`config.mk`:
```
export PLATFORM = asap7
export DESIGN_NAME = fetch_unit
export DESIGN_NICKNAME = d
export VERILOG_FILES = /design/src/rtl/fetch_unit.sv
export SDC_FILE = /design/constraint.sdc
export NUM_CORES = 1
export LEC_CHECK = 0
export ABC_AREA = 1
export BUFFER_PORTS_ARGS = -buffer_cell BUFx2_ASAP7_75t_R
export CORE_AREA = 1 1 14.5 14.7
export CORNER = BC
export CTS_CLUSTER_DIAMETER = 30
export DETAILED_ROUTE_END_ITERATION = 6
export DIE_AREA = 0 0 15.5 15.7
export PLACE_DENSITY = 0.77
export SETUP_SLACK_MARGIN = 50.0
export SLEW_MARGIN = 20
export SYNTH_ARGS = -nofsm -noshare
export SYNTH_HDL_FRONTEND = slang
export SYNTH_SLANG_ARGS = --single-unit
```
`constraint.sdc`:
```
# times in ps, capacitances in fF
create_clock -name clk -period 440 [get_ports clk]
set_clock_uncertainty 10 [all_clocks]
set_input_delay 0 -clock clk [delete_from_list [all_inputs] [get_ports clk]]
set_output_delay 0 -clock clk [all_outputs]
set_load 1 [all_outputs]
```
`src/rtl/fetch_unit.sv`:
```
// fetch_unit: instruction fetch stage feeding the decoder.
// Owns the program counter and issues one word read per cycle to a synchronous
// instruction ROM. Returned instructions are buffered, with their PC, in a small
// FIFO whose head is presented to the decoder under a valid/stall handshake.
// A branch redirect flushes every buffered and in-flight instruction.
//
// Ports:
//   clk, rst_n          clock; synchronous active-low reset
//   stall_i             decoder cannot accept the head this cycle
//   redirect_i          one-cycle branch-taken pulse, refetch from redirect_pc_i
//   redirect_pc_i       redirect target word address
//   imem_en_o           ROM read enable (combinational)
//   imem_addr_o         ROM word address (equals the PC register)
//   imem_rdata_i        ROM data, valid one cycle after an enabled cycle
//   inst_valid_o        queue head holds an instruction
//   inst_o, pc_o        queue head instruction and its PC; zero when empty
module fetch_unit #(
  parameter int ADDR_W   = 16,
  parameter int RESET_PC = 0,
  parameter int DEPTH    = 2
) (
  input  logic              clk,
  input  logic              rst_n,
  input  logic              stall_i,
  input  logic              redirect_i,
  input  logic [ADDR_W-1:0] redirect_pc_i,
  output logic              imem_en_o,
  output logic [ADDR_W-1:0] imem_addr_o,
  input  logic [25:0]       imem_rdata_i,
  output logic              inst_valid_o,
  output logic [25:0]       inst_o,
  output logic [ADDR_W-1:0] pc_o
);

  localparam int CNT_W = 3;
  localparam int OCC_W = 4;
  localparam int ENT_W = ADDR_W + 26;

  typedef enum logic [1:0] {
    ST_IDLE  = 2'd0,
    ST_RUN   = 2'd1,
    ST_FLUSH = 2'd2
  } state_e;

  state_e             state_q, state_d;
  logic [ADDR_W-1:0]  pc_q, pc_d;
  logic [ADDR_W-1:0]  ret_pc_q, ret_pc_d;
  logic [CNT_W-1:0]   count_q, count_d;
  logic               inflight_q, inflight_d;
  logic [ENT_W-1:0]   queue_q [DEPTH];
  logic [ENT_W-1:0]   queue_d [DEPTH];

  logic               valid_s;
  logic               pop_s;
  logic               push_s;
  logic               issue_s;
  logic [OCC_W-1:0]   occ_s;
  logic [CNT_W-1:0]   wr_idx_s;

  // Handshake terms: outputs are forced idle while reset is asserted so no
  // stale entry is ever visible during the reset cycle.
  always_comb begin
    valid_s  = rst_n & (count_q != {CNT_W{1'b0}});
    pop_s    = valid_s & ~stall_i & ~redirect_i;
    push_s   = inflight_q & ~redirect_i;
    // Occupancy after this cycle's pop, counting the read already in flight;
    // issuing only while it is below DEPTH keeps the FIFO from overflowing.
    occ_s    = {1'b0, count_q} + {{(OCC_W-1){1'b0}}, inflight_q}
             - {{(OCC_W-1){1'b0}}, pop_s};
    issue_s  = rst_n & (state_q == ST_RUN) & ~redirect_i & (occ_s < OCC_W'(DEPTH));
    // A pop shifts the FIFO down, so the free slot moves down with it.
    wr_idx_s = count_q - {{(CNT_W-1){1'b0}}, pop_s};
  end

  // Next-state, PC, in-flight tracking and FIFO update.
  always_comb begin
    state_d    = state_q;
    pc_d       = pc_q;
    ret_pc_d   = ret_pc_q;
    count_d    = count_q;
    inflight_d = 1'b0;
    queue_d    = queue_q;

    case (state_q)
      ST_IDLE:  state_d = ST_RUN;
      ST_RUN:   state_d = ST_RUN;
      ST_FLUSH: state_d = ST_RUN;
      default:  state_d = ST_IDLE;
    endcase

    if (redirect_i) begin
      // Redirect wins over everything: drop the FIFO and the in-flight return.
      state_d    = ST_FLUSH;
      pc_d       = redirect_pc_i;
      count_d    = {CNT_W{1'b0}};
      inflight_d = 1'b0;
    end else begin
      if (issue_s) begin
        pc_d       = pc_q + {{(ADDR_W-1){1'b0}}, 1'b1};
        ret_pc_d   = pc_q;
        inflight_d = 1'b1;
      end else begin
        inflight_d = 1'b0;
      end

      if (pop_s) begin
        for (int i = 0; i < DEPTH - 1; i++) begin
          queue_d[i] = queue_q[i+1];
        end
        queue_d[DEPTH-1] = {ENT_W{1'b0}};
      end else begin
        queue_d = queue_d;
      end

      if (push_s) begin
        for (int i = 0; i < DEPTH; i++) begin
          if (CNT_W'(i) == wr_idx_s) begin
            queue_d[i] = {ret_pc_q, imem_rdata_i};
          end else begin
            queue_d[i] = queue_d[i];
          end
        end
      end else begin
        queue_d = queue_d;
      end

      count_d = count_q + {{(CNT_W-1){1'b0}}, push_s} - {{(CNT_W-1){1'b0}}, pop_s};
    end
  end

  // State register with synchronous active-low reset.
  always_ff @(posedge clk) begin
    if (!rst_n) begin
      state_q    <= ST_IDLE;
      pc_q       <= ADDR_W'(RESET_PC);
      ret_pc_q   <= {ADDR_W{1'b0}};
      count_q    <= {CNT_W{1'b0}};
      inflight_q <= 1'b0;
      for (int i = 0; i < DEPTH; i++) begin
        queue_q[i] <= {ENT_W{1'b0}};
      end
    end else begin
      state_q    <= state_d;
      pc_q       <= pc_d;
      ret_pc_q   <= ret_pc_d;
      count_q    <= count_d;
      inflight_q <= inflight_d;
      for (int i = 0; i < DEPTH; i++) begin
        queue_q[i] <= queue_d[i];
      end
    end
  end

  // Output drive: head of the FIFO, zeroed when empty.
  always_comb begin
    imem_en_o    = issue_s;
    imem_addr_o  = pc_q;
    inst_valid_o = valid_s;
    if (valid_s) begin
      inst_o = queue_q[0][25:0];
      pc_o   = queue_q[0][ENT_W-1:26];
    end else begin
      inst_o = 26'd0;
      pc_o   = {ADDR_W{1'b0}};
    end
  end

  fetch_unit_chk #(.DEPTH(DEPTH)) u_chk (
    .clk        (clk),
    .rst_n      (rst_n),
    .count_i    (count_q),
    .inflight_i (inflight_q)
  );

endmodule

// fetch_unit_chk: occupancy invariant for fetch_unit (FIFO never overflows).
// Ports: clk, rst_n, count_i (FIFO entries), inflight_i (outstanding ROM read).
module fetch_unit_chk #(
  parameter int DEPTH = 2
) (
  input logic       clk,
  input logic       rst_n,
  input logic [2:0] count_i,
  input logic       inflight_i
);

  // Entries plus the outstanding read must always fit in the FIFO.
  assert property (@(posedge clk) disable iff (!rst_n)
    ({1'b0, count_i} + {3'b000, inflight_i}) <= 4'(DEPTH));

endmodule

```
==> run summary, run 1 <==
## Run status
• **result of the run** finished, violations left
• **failing checks** negative hold slack

## Clocking
• **number of buffers on the longest clock path** 2
• **CTS tree** built
• **clock latency at the later pin of the worst-skew pair** 61 ps
• **count of H-tree levels built during CTS** 4
• **Clk pin slew, worst setup/hold paths** 11 ps
• **library cell used as clock root buffer** BUFx4
• **post-CTS setup buffer count** 0
• **total clock buffers created by CTS** 17
• **number of clock sinks seen by CTS** 122

## STA
• **count of pins over their slew limit** 0
• **Tcrit/Tclk final** 0.816
• **minimum clock period** 359 ps
• **sum of negative setup slack** 0 ps
• **final count of hold timing violations** 1
• **final hold slack** -2.80 ps
• **transition time at the pin with the least slew margin** 245 ps
• **setup repair after global routing missed its margin** false
• **headroom to the max-slew limit** 0.233
• **timing-limited maximum frequency** 2780 MHz
• **number of setup violations in the final report** 0

## Synthesis
• **Synth Cell Area** 97.5 sq um
• **post-synthesis sequential area ratio** 0.365
• **average instance area after synthesis** 0.119 sq um
• **share of flip-flops with an asynchronous set or reset** 0
• **number of different library cells in the post-synthesis netlist** 31
• **number of storage elements in the synthesis netlist** 122
• **area leader, netlist** DFFHQNx1
• **area share of the largest cell type after synthesis** 0.365
• **Gate Count Post-Synth** 818
• **Warnings, synthesis** 1
• **net count after synthesis** 865
• **biggest area contributors in the synthesized netlist** DFFHQNx1, AO21x1, NOR2x1, INVx1, OA21x2
• **Primary FF master, synth** DFFHQNx1

## Detailed routing
• **number of vias after detailed routing** 8057
• **detailed-router iteration count before antenna repair** 3
• **number of vias per cell after detailed routing** 6.61
• **WL final** 2.09 mm
• **Detail Route Antenna Nets** 0
• **DRC** 0
• **Routed wire per std cell** 1.71 microns
• **violation count after the first detailed-route iteration** 189

## GRT
• **busiest layer in global routing** M2
• **global-route wire length before repair** 3.44 mm
• **total gr overflow** 0
• **vias in the first global route** 7455
• **All-Layer GR Usage** 0.106
• **M3 usage** 0.209
• **fraction of M2 tracks used by global routing** 0.245
• **M4 demand-to-capacity share in global routing** 0.0273
• **largest net degree at the start of global routing** 149

## Power and ir drop
• **switching part of the total** 0.212
• **maximum vdd ir drop** 3.69 mV
• **power consumption** 1.17 mW
• **clock network power share** 0.525
• **internal power consumption** 0.923 mW
• **Switch Pwr** 0.248 mW
• **sequential cell fraction of total power** 0.373
• **static leakage** 87.5 nW
• **share of power burned in combinational logic** 0.101
• **Pwr Density** 9280 mW/mm^2

## Placed design
• **count of input and output buffers** 105
• **instance area after placement** 104 sq um
• **detailed-placement wirelength estimate** 1.16 mm
• **GP Congestion** 0.523

## Layout
• **number of nets in the layout** 1152
• **signed area change from the synthesized netlist to the final layout** 29.5%
• **final design utilization** 0.696
• **Diodes inserted** 0
• **post-route cell area** 126 sq um
• **number of filler cells placed in the layout** 830
• **fraction of final layout cells sized beyond drive strength 1** 0.461

## Floorplanning
• **initial cell density of the core** 0.537
• **width of the die** 15.5 microns
• **row count** 50
• **die outline height** 15.7 microns
• **Core ar.** 182 sq um
• **number of placed I/O pins** 106
• **Die Area** 243 sq um

## Worst setup path
• **Worst Path Required** 430 ps
• **critical path peak fanout** 35
• **kind of critical path** register to primary output
• **data arrival time of the worst path** 349 ps
• **nature of the critical path endpoint** primary output
• **Critical Path Start Type** register

## Hold path
• **path category of the worst min-delay check** input pin to register

## Flow run
• **total of max-cap violations** 0

[power groups by stage]
stage | sequential (mW) | combinational (mW) | clock [mW]
final | 0.437 | 0.118 | 0.615
after global routing | 0.438 | 0.124 | 0.630
after CTS | 0.437 | 0.114 | 0.618
after detailed placement | 0.450 | 0.0800 | 0
after global placement | 0.450 | 0.0797 | 0
after floorplan | 0.449 | 0.0640 | 0
[what timing repair did]
action | CTS | global route
resized for setup | 0 | 0
hold endpoints to repair | 90 | 28
hold buffers | 204 | 13
endpoints found under the setup margin | 0 | 0
[Yosys cell counts, drive strengths merged (5+ instances only)]
cell type and n:
AND2 24, AND3 58, AO21 105, AO32 16, AOI21 25, BUF 62, DFFHQN 122, INV 133
NAND2 48, NAND3 7, NOR2 82, NOR3 5, OA21 53, OA211 43, OAI21 18, XOR2 14
[cell usage in the layout (no fill, tap or decap), types with 13 or more instances in the layout]
master    netlist  layout
DFFHQNx1      122     122
AOI21x1        25      25
BUFx2          51     324
OA211x2        43      43
BUFx10          0      16
OA21x2         53      53
NAND2x1        46      46
AND3x1         58      58
XOR2x2         13      13
OAI21x1        18      18
NOR2x1         77      77
AND2x2         24      24
AO32x1         16      16
AO21x1        102     102
INVx1         128     128
[sequential cells by signal, summed over array words and instances, names as in the netlist]
signal,flops
count_q,3
imem_addr_o,16
inflight_q,1
queue_q,84
ret_pc_q,16
state_q,2
[cell families (layout without fill, tap and decap cells)]
| family | Yosys count | in the layout | share of synthesized area |
|---|---|---|---|
| xor+xnor | 15 | 15 | 0.0248 |
| compound gates | 261 | 261 | 0.274 |
| buf+inv | 195 | 495 | 0.115 |
| flops | 122 | 122 | 0.365 |
| fa+ha+maj | 1 | 1 | 0.00209 |
| simple gates | 224 | 224 | 0.220 |
[stage by stage]
stage               setup WS (ps)  hold slack, ps  std cells
floorplan                     189           -7.12        818
global placement              116            6.67        969
detailed placement            112            6.53        969
CTS                          79.4           -31.6       1205
global route                 63.1            1.55       1218
finish                       80.9           -2.80       1218
[final timing paths]
path                   start         endpoint  slack, ps  depth (start not counted)
setup / recovery  count_q[1]        imem_en_o         81                          8
hold / removal         rst_n       state_q[1]         -3                          4
setup reg to reg  count_q[1]  imem_addr_o[12]         98                         10
hold reg to reg   state_q[1]       state_q[0]         32                          1
[critical path: stages (launching register included)]
cell and delay (ps):
DFFHQNx1 68, NAND3x2 45, BUFx3 45, AOI21x1 17, OAI21x1 14, NOR3x1 13, OAI21x1 21, NOR2x2 33
BUFx2 25
[area by class of cell]
cell class,count,area (sq um),share of cell area
multi-input cells,501,50.7,0.402
flip-flops and latches,122,35.6,0.282
repair buffers,330,24.2,0.192
clock buffers,29,6.63,0.0525
inverters,133,5.98,0.0473
well taps,100,2.92,0.0231
clock inverters,3,0.248,0.00196
[routing by layer]
layer  vias to the layer above  routed length, microns
M5                           0                      65
M7                           -                       0
M2                        4253                     803
M4                          67                     194
M6                           0                       0
M1                        3243                       -
M3                         494                    1030
Note: power is estimated with default switching activity, not from simulation.
==> run 2, diff against run 1 <==
--- a/config.mk
+++ b/config.mk
@@ -5,13 +5,13 @@
 export SDC_FILE = /design/constraint.sdc
 export NUM_CORES = 1
 export LEC_CHECK = 0
-export ABC_AREA = 1
+export ABC_AREA = 0
 export BUFFER_PORTS_ARGS = -buffer_cell BUFx2_ASAP7_75t_R
-export CORE_AREA = 1 1 14.5 14.7
+export CORE_AREA = 1 1 13.8 14
 export CORNER = BC
 export CTS_CLUSTER_DIAMETER = 30
 export DETAILED_ROUTE_END_ITERATION = 6
-export DIE_AREA = 0 0 15.5 15.7
+export DIE_AREA = 0 0 14.8 15
 export PLACE_DENSITY = 0.77
 export SETUP_SLACK_MARGIN = 50.0
 export SLEW_MARGIN = 20
==> constraint.sdc (replaced) <==
# times in ps, capacitances in fF
create_clock -name clk -period 290 [get_ports clk]
set_clock_uncertainty 10 [all_clocks]
set_input_delay 0 -clock clk [delete_from_list [all_inputs] [get_ports clk]]
set_output_delay 0 -clock clk [all_outputs]
set_load 1 [all_outputs]
==> run 2 against run 1 <==
Compared with the run above:
- the flow now finishes without violations
- die area fell by 8.8%
- first-iteration DRC count fell by 12%
- critical path depth fell by 2
- critical path type is now register to register
- critical endpoint is now queue_q[66]
- largest cell class unchanged
==> run summary, run 2 <==
## Synthesis
• **area leader, netlist** DFFHQNx1
• **Primary FF master, synth** DFFHQNx1
• **average instance area after synthesis** 0.127 sq um
• **share of flip-flops with an asynchronous set or reset** 0
• **cell with the most instances after synthesis** DFFHQNx1
• **net count after synthesis** 697
• **number of different library cells in the post-synthesis netlist** 28
• **biggest area contributors in the synthesized netlist** DFFHQNx1, OA211x2, AO32x1, OA21x2, NOR2x1
• **most used standard cells in the synthesized netlist** DFFHQNx1, INVx1, OA211x2, AO32x1, BUFx2
• **number of storage elements in the synthesis netlist** 122
• **area share of the largest cell type after synthesis** 0.430
• **Gate Count Post-Synth** 650
• **post-synthesis sequential area ratio** 0.430
• **Synth Cell Area** 82.8 sq um
• **Warnings, synthesis** 1

## Power and ir drop
• **clock network power share** 0.468
• **static leakage** 75.0 nW
• **sequential cell fraction of total power** 0.432
• **maximum vdd ir drop** 4.69 mV
• **share of power burned in combinational logic** 0.100
• **Switch Pwr** 0.332 mW
• **power consumption** 1.53 mW
• **Pwr Density** 13600 mW/mm^2
• **internal power consumption** 1.20 mW
• **switching part of the total** 0.217

## STA
• **count of pins over their slew limit** 0
• **final count of hold timing violations** 0
• **timing-limited maximum frequency** 4090 MHz
• **sum of negative setup slack** 0 ps
• **headroom to the max-slew limit** 0.513
• **post-route setup slack** 45.7 ps
• **setup repair after global routing missed its margin** true
• **transition time at the pin with the least slew margin** 156 ps
• **Tcrit/Tclk final** 0.842
• **number of setup violations in the final report** 0
• **minimum clock period** 244 ps

## Detailed routing
• **WL final** 2.05 mm
• **number of vias per cell after detailed routing** 6.95
• **detailed-routed wire length on M3** 1.07 mm
• **DRC** 0
• **sum of routed wire segments on M2** 682 microns
• **number of vias after detailed routing** 7400
• **Detail Route Antenna Nets** 0
• **M4 wire length** 236 microns
• **Routed wire per std cell** 1.93 microns
• **violation count after the first detailed-route iteration** 167
• **detailed-router iteration count before antenna repair** 6

## Worst setup path
• **crit path cell chain** AND3x1 -> OR3x2 -> BUFx6f -> NAND2x1 -> OA211x2 -> OA21x2
• **Worst Path Required** 332 ps
• **data arrival time of the worst path** 286 ps
• **critical path peak fanout** 85
• **slowest stage cell on the critical path** DFFHQNx1
• **kind of critical path** register to register
• **nature of the critical path endpoint** register
• **Critical Path Start Type** register
• **stage delay of the slowest cell on the critical path** 38 ps
• **FF-to-FF setup slack** 46 ps

## GRT
• **largest net degree at the start of global routing** 86
• **total gr overflow** 0
• **vias in the first global route** 6620
• **All-Layer GR Usage** 0.106
• **global-route wire length before repair** 3.07 mm

## Clocking
• **CTS tree** built
• **number of buffers on the longest clock path** 2
• **Clk pin slew, worst setup/hold paths** 11 ps
• **library cell used as clock root buffer** BUFx4
• **clock latency at the later pin of the worst-skew pair** 62 ps
• **total clock buffers created by CTS** 17
• **count of H-tree levels built during CTS** 4
• **number of clock sinks seen by CTS** 122

## Layout
• **number of nets in the layout** 1005
• **signed area change from the synthesized netlist to the final layout** 36.0%
• **number of flip-flops in the largest register** 84
• **most common cell after layout, fill and taps aside** BUFx2
• **commonest cells after routing, fill and taps aside** BUFx2, DFFHQNx1, INVx1, OA211x2, AO32x1
• **fraction of final layout cells sized beyond drive strength 1** 0.564
• **largest register by flop count** queue_q
• **Diodes inserted** 0

## Floorplanning
• **number of placed I/O pins** 106
• **Core ar.** 162 sq um
• **Die Area** 222 sq um
• **die outline height** 15 microns
• **row count** 47
• **width of the die** 14.8 microns
• **initial cell density of the core** 0.512

## Hold path
• **path category of the worst min-delay check** input pin to register

## Placed design
• **pre-CTS setup slack** 40.4 ps
• **detailed-placement wirelength estimate** 1.08 mm
• **count of input and output buffers** 105
• **GP Congestion** 0.566

## Run status
• **result of the run** complete, no violations

## Flow run
• **total of max-cap violations** 0

## run 2: cell count changes after synthesis, moves of 6 or more
cell / previous run / this run
AND2x2: 24 / 48
AND3x1: 58 / 4
AO21x1: 102 / 13
AO32x1: 16 / 54
AOI21x1: 25 / 3
BUFx6f: 6 / 0
INVx1: 128 / 85
NOR2x1: 77 / 50
OA211x2: 43 / 60
OAI21x1: 18 / 3
OR3x1: 0 / 26
XOR2x2: 13 / 1
## run 2: worst max-delay path: cells and delay by family (launching register included)
kind,cells,cell delay [ps]
and+or+nand+nor,3,74
AOI/OAI and AO/OA,2,38
DFF,1,38
buffers and inverters,1,32
## run 2: kinds of logic after synthesis
logic type	count (synthesis)	share of synthesized area
adder cells (fa/ha/maj)	1	0.00247
XOR/XNOR	7	0.0136
AND/OR/NAND/NOR	191	0.206
buffers and inverters	142	0.0953
flip-flops	122	0.430
AO/OA/AOI/OAI	187	0.253
## run 2: cell type report
cell class	count	area, sq um
timing repair buffer	343	25.6
sequential	122	35.6
fill	688	49.2
clock buffer	28	4.87
inverter	86	3.78
multi-input combinational	388	39.7
clock inverter	4	0.292
tap	94	2.74
## run 2: what timing repair did
action | CTS | global route
setup endpoints to repair | 75 | 55
hold endpoints to repair | 75 | 28
pin swaps | 1 | 6
setup buffers | 2 | 7
cloned | 2 | 0
hold buffers | 170 | 49
gates resized for setup | 5 | 3
## run 2: power by group through the flow
stage / Combinational, mW / Sequential [mW] / Clock [mW]
3_5_place_dp: 0.0821 / 0.679 / 0
2_1_floorplan: 0.0580 / 0.678 / 0
5_1_grt: 0.158 / 0.660 / 0.742
3_3_place_gp: 0.0812 / 0.678 / 0
6_report: 0.153 / 0.660 / 0.716
4_1_cts: 0.133 / 0.660 / 0.719
## run 2: worst paths after layout
path / startpoint / to / cells past startpoint
worst max-delay path: count_q[1] / queue_q[66] / 6
worst min-delay path: imem_rdata_i[15] / queue_q[15] / 7
worst max register to register: count_q[1] / queue_q[66] / 6
worst min register to register: state_q[1] / state_q[0] / 1
## run 2: layer usage
| metal | vias to the layer above | share of wire | global-route usage |
|---|---|---|---|
| M1 | 2845 | - | - |
| M2 | 3917 | 0.33 | 0.225 |
| M3 | 561 | 0.52 | 0.222 |
| M4 | 77 | 0.12 | 0.0348 |
| M5 | 0 | 0.031 | 0.0348 |
| M6 | 0 | 0 | 0 |
| M7 | - | 0 | 0 |
## run 2: through the flow
step           utilization  cells  hold slack [ps]  cell area (sq um)
6_report             0.696   1065             1.87                113
5_1_grt              0.696   1065             1.01                113
4_1_cts              0.670   1009            -38.3                108
3_5_place_dp         0.558    803             5.79               90.2
3_3_place_gp         0.558    803             5.53               90.2
2_1_floorplan            -    650            -7.38               83.1
==> run 3, diff against run 2 <==
--- a/config.mk
+++ b/config.mk
@@ -5,14 +5,14 @@
 export SDC_FILE = /design/constraint.sdc
 export NUM_CORES = 1
 export LEC_CHECK = 0
-export ABC_AREA = 0
+export ABC_AREA = 1
 export BUFFER_PORTS_ARGS = -buffer_cell BUFx2_ASAP7_75t_R
-export CORE_AREA = 1 1 13.8 14
+export CORE_AREA = 1 1 14.7 14.9
 export CORNER = BC
 export CTS_CLUSTER_DIAMETER = 30
 export DETAILED_ROUTE_END_ITERATION = 6
-export DIE_AREA = 0 0 14.8 15
-export PLACE_DENSITY = 0.77
+export DIE_AREA = 0 0 15.7 15.9
+export PLACE_DENSITY = 0.78
 export SETUP_SLACK_MARGIN = 50.0
 export SLEW_MARGIN = 20
 export SYNTH_ARGS = -nofsm -noshare
==> constraint.sdc (replaced) <==
# times in ps, capacitances in fF
create_clock -name clk -period 219 [get_ports clk]
set_clock_uncertainty 10 [all_clocks]
set_input_delay 0 -clock clk [delete_from_list [all_inputs] [get_ports clk]]
set_output_delay 0 -clock clk [all_outputs]
set_load 1 [all_outputs]
==> run 3 against run 2 <==
Compared with the run above:
- the flow now finishes with violations (negative hold slack, negative setup slack)
- count of clock-buffer cells in the layout shrank 1
- total power grew 47%
- die area grew 12%
- register-to-register slack lost 74 ps
- via count grew 12%
- largest power group unchanged
==> run summary, run 3 (same netlist as run 1, synthesis figures left out) <==
## STA
• **count of pins over their slew limit** 0
• **timing-limited maximum frequency** 4000 MHz
• **final count of hold timing violations** 1
• **post-route setup slack** -30.7 ps
• **Tcrit/Tclk final** 1.14
• **setup repair after global routing missed its margin** true
• **minimum clock period** 250 ps
• **number of setup violations in the final report** 129
• **final hold slack** -5.68 ps
• **headroom to the max-slew limit** 0.0607
• **transition time at the pin with the least slew margin** 301 ps

## Layout
• **commonest cells after routing, fill and taps aside** BUFx2, INVx1, DFFHQNx1, AO21x1, AND3x1
• **total area of sequential cells** 35.6 sq um
• **Diodes inserted** 0
• **final design utilization** 0.722
• **number of filler cells placed in the layout** 852
• **signed area change from the synthesized netlist to the final layout** 39.3%
• **fraction of final layout cells sized beyond drive strength 1** 0.524
• **number of flip-flops in the largest register** 84
• **final cell count without fillers** 1288
• **largest register by flop count** queue_q
• **number of nets in the layout** 1220
• **area of the multi-input gates** 52.6 sq um
• **most common cell after layout, fill and taps aside** BUFx2

## Floorplanning
• **number of placed I/O pins** 106
• **Die Area** 250 sq um
• **width of the die** 15.7 microns
• **row count** 51
• **initial cell density of the core** 0.518
• **Core ar.** 188 sq um
• **die outline height** 15.9 microns

## Placed design
• **GP Congestion** 0.530
• **count of input and output buffers** 105
• **detailed-placement wirelength estimate** 1.28 mm
• **placed insts** 1027

## Worst setup path
• **nature of the critical path endpoint** primary output
• **critical path peak fanout** 4
• **kind of critical path** register to primary output
• **origin of the critical flop-to-flop path** count_q[1]
• **data arrival time of the worst path** 240 ps
• **worst setup path startpoint** count_q[1]
• **Worst Path Required** 209 ps
• **capturing point of the worst reg2reg path** ret_pc_q[14]
• **Critical Path Start Type** register
• **length in cells of the worst reg-to-reg path** 12
• **FF-to-FF setup slack** -29 ps
• **capturing element of the worst setup path** imem_en_o

## Detailed routing
• **Routed wire per std cell** 1.77 microns
• **violation count after the first detailed-route iteration** 181
• **number of vias per cell after detailed routing** 6.43
• **WL final** 2.28 mm
• **detailed-router iteration count before antenna repair** 4
• **number of vias after detailed routing** 8276
• **Detail Route Antenna Nets** 0
• **DRC** 0

## GRT
• **All-Layer GR Usage** 0.114
• **total gr overflow** 0
• **global-route wire length before repair** 3.74 mm
• **vias in the first global route** 7929
• **largest net degree at the start of global routing** 128

## Clocking
• **CTS tree** built
• **number of buffers on the longest clock path** 2
• **number of clock sinks seen by CTS** 122
• **count of H-tree levels built during CTS** 4
• **library cell used as clock root buffer** BUFx4
• **clock latency at the later pin of the worst-skew pair** 62 ps
• **total clock buffers created by CTS** 17
• **Clk pin slew, worst setup/hold paths** 11 ps

## Power and ir drop
• **static leakage** 100 nW
• **Pwr Density** 16600 mW/mm^2
• **maximum vdd ir drop** 6.24 mV
• **power consumption** 2.25 mW

## Run status
• **failing checks** negative hold slack, negative setup slack
• **result of the run** finished, violations left

## Hold path
• **path category of the worst min-delay check** input pin to register
• **hold-critical path depth** 4

## Flow run
• **total of max-cap violations** 0

run 3: changes by cell type in the layout (fill, tap and decap cells not counted), sizes merged, moves of 24 or more:
| cell | change |
|---|---|
| NOR2 | +31 |
| AND2 | -24 |
| OR3 | -26 |
| INV | +48 |
| BUF | +54 |
| AND3 | +54 |
| AO21 | +92 |
| AO32 | -38 |
run 3: per-layer routing:
| layer | up-vias | GRT usage | wire length, microns | part of all wire |
|---|---|---|---|---|
| M7 | - | 0 | 0 | 0 |
| M6 | 0 | 0 | 0 | 0 |
| M5 | 0 | 0.0285 | 65 | 0.029 |
| M4 | 67 | 0.0336 | 214 | 0.094 |
| M3 | 479 | 0.247 | 1180 | 0.52 |
| M2 | 4351 | 0.243 | 815 | 0.36 |
| M1 | 3379 | - | - | - |
run 3: area by class of cell:
type                    count  area share
multi-input cells         501       0.387
flip-flops and latches    122       0.262
repair buffers            398       0.240
inverters                 133      0.0447
clock buffers              27      0.0412
well taps                 102      0.0219
clock inverters             5     0.00322
run 3: how the worst min path moves through the flow:
stage                                start             end  slack, ps
after global routing                 rst_n      count_q[1]         -2
after detailed placement  redirect_pc_i[0]  imem_addr_o[0]          9
final                                rst_n      count_q[1]         -6
after global placement    redirect_pc_i[0]  imem_addr_o[0]          9
after floorplan           redirect_pc_i[0]  imem_addr_o[0]         -7
after CTS                          stall_i      count_q[1]       0.06
run 3: worst max-delay path, stage by stage, from the launching register on:
cell,delay (ps)
DFFHQNx1,38
BUFx6f,18
NAND2x2,10
NOR2x2,15
NOR3x2,15
NOR2x1,11
AOI21x1,14
XOR2x2,30
NOR2x2,11
BUFx3,15
run 3: where the power goes:
part	internal [mW]	switching [mW]
Sequential	0.865	0.0140
Combinational	0.146	0.126
Clock	0.727	0.371
Total	1.74	0.511
run 3: what timing repair did:
item / in CTS / in global routing
cloned: 5 / 0
hold endpoints to repair: 90 / 1
setup endpoints to repair: 164 / 168
hold buffers: 212 / 1
pin swaps: 26 / 31
gates resized for setup: 24 / 14
setup buffers: 9 / 2
run 3: stage by stage:
stage,setup slack (ps),hold slack (ps),area [sq um],setup TNS [ps]
global placement,-18.2,8.58,112,-644
finish,-30.7,-5.68,136,-2066
global route,-39.8,-1.60,136,-2738
detailed placement,-21.2,8.53,112,-864
CTS,-30.7,0.0552,135,-2051
floorplan,-28.8,-7.12,101,-759
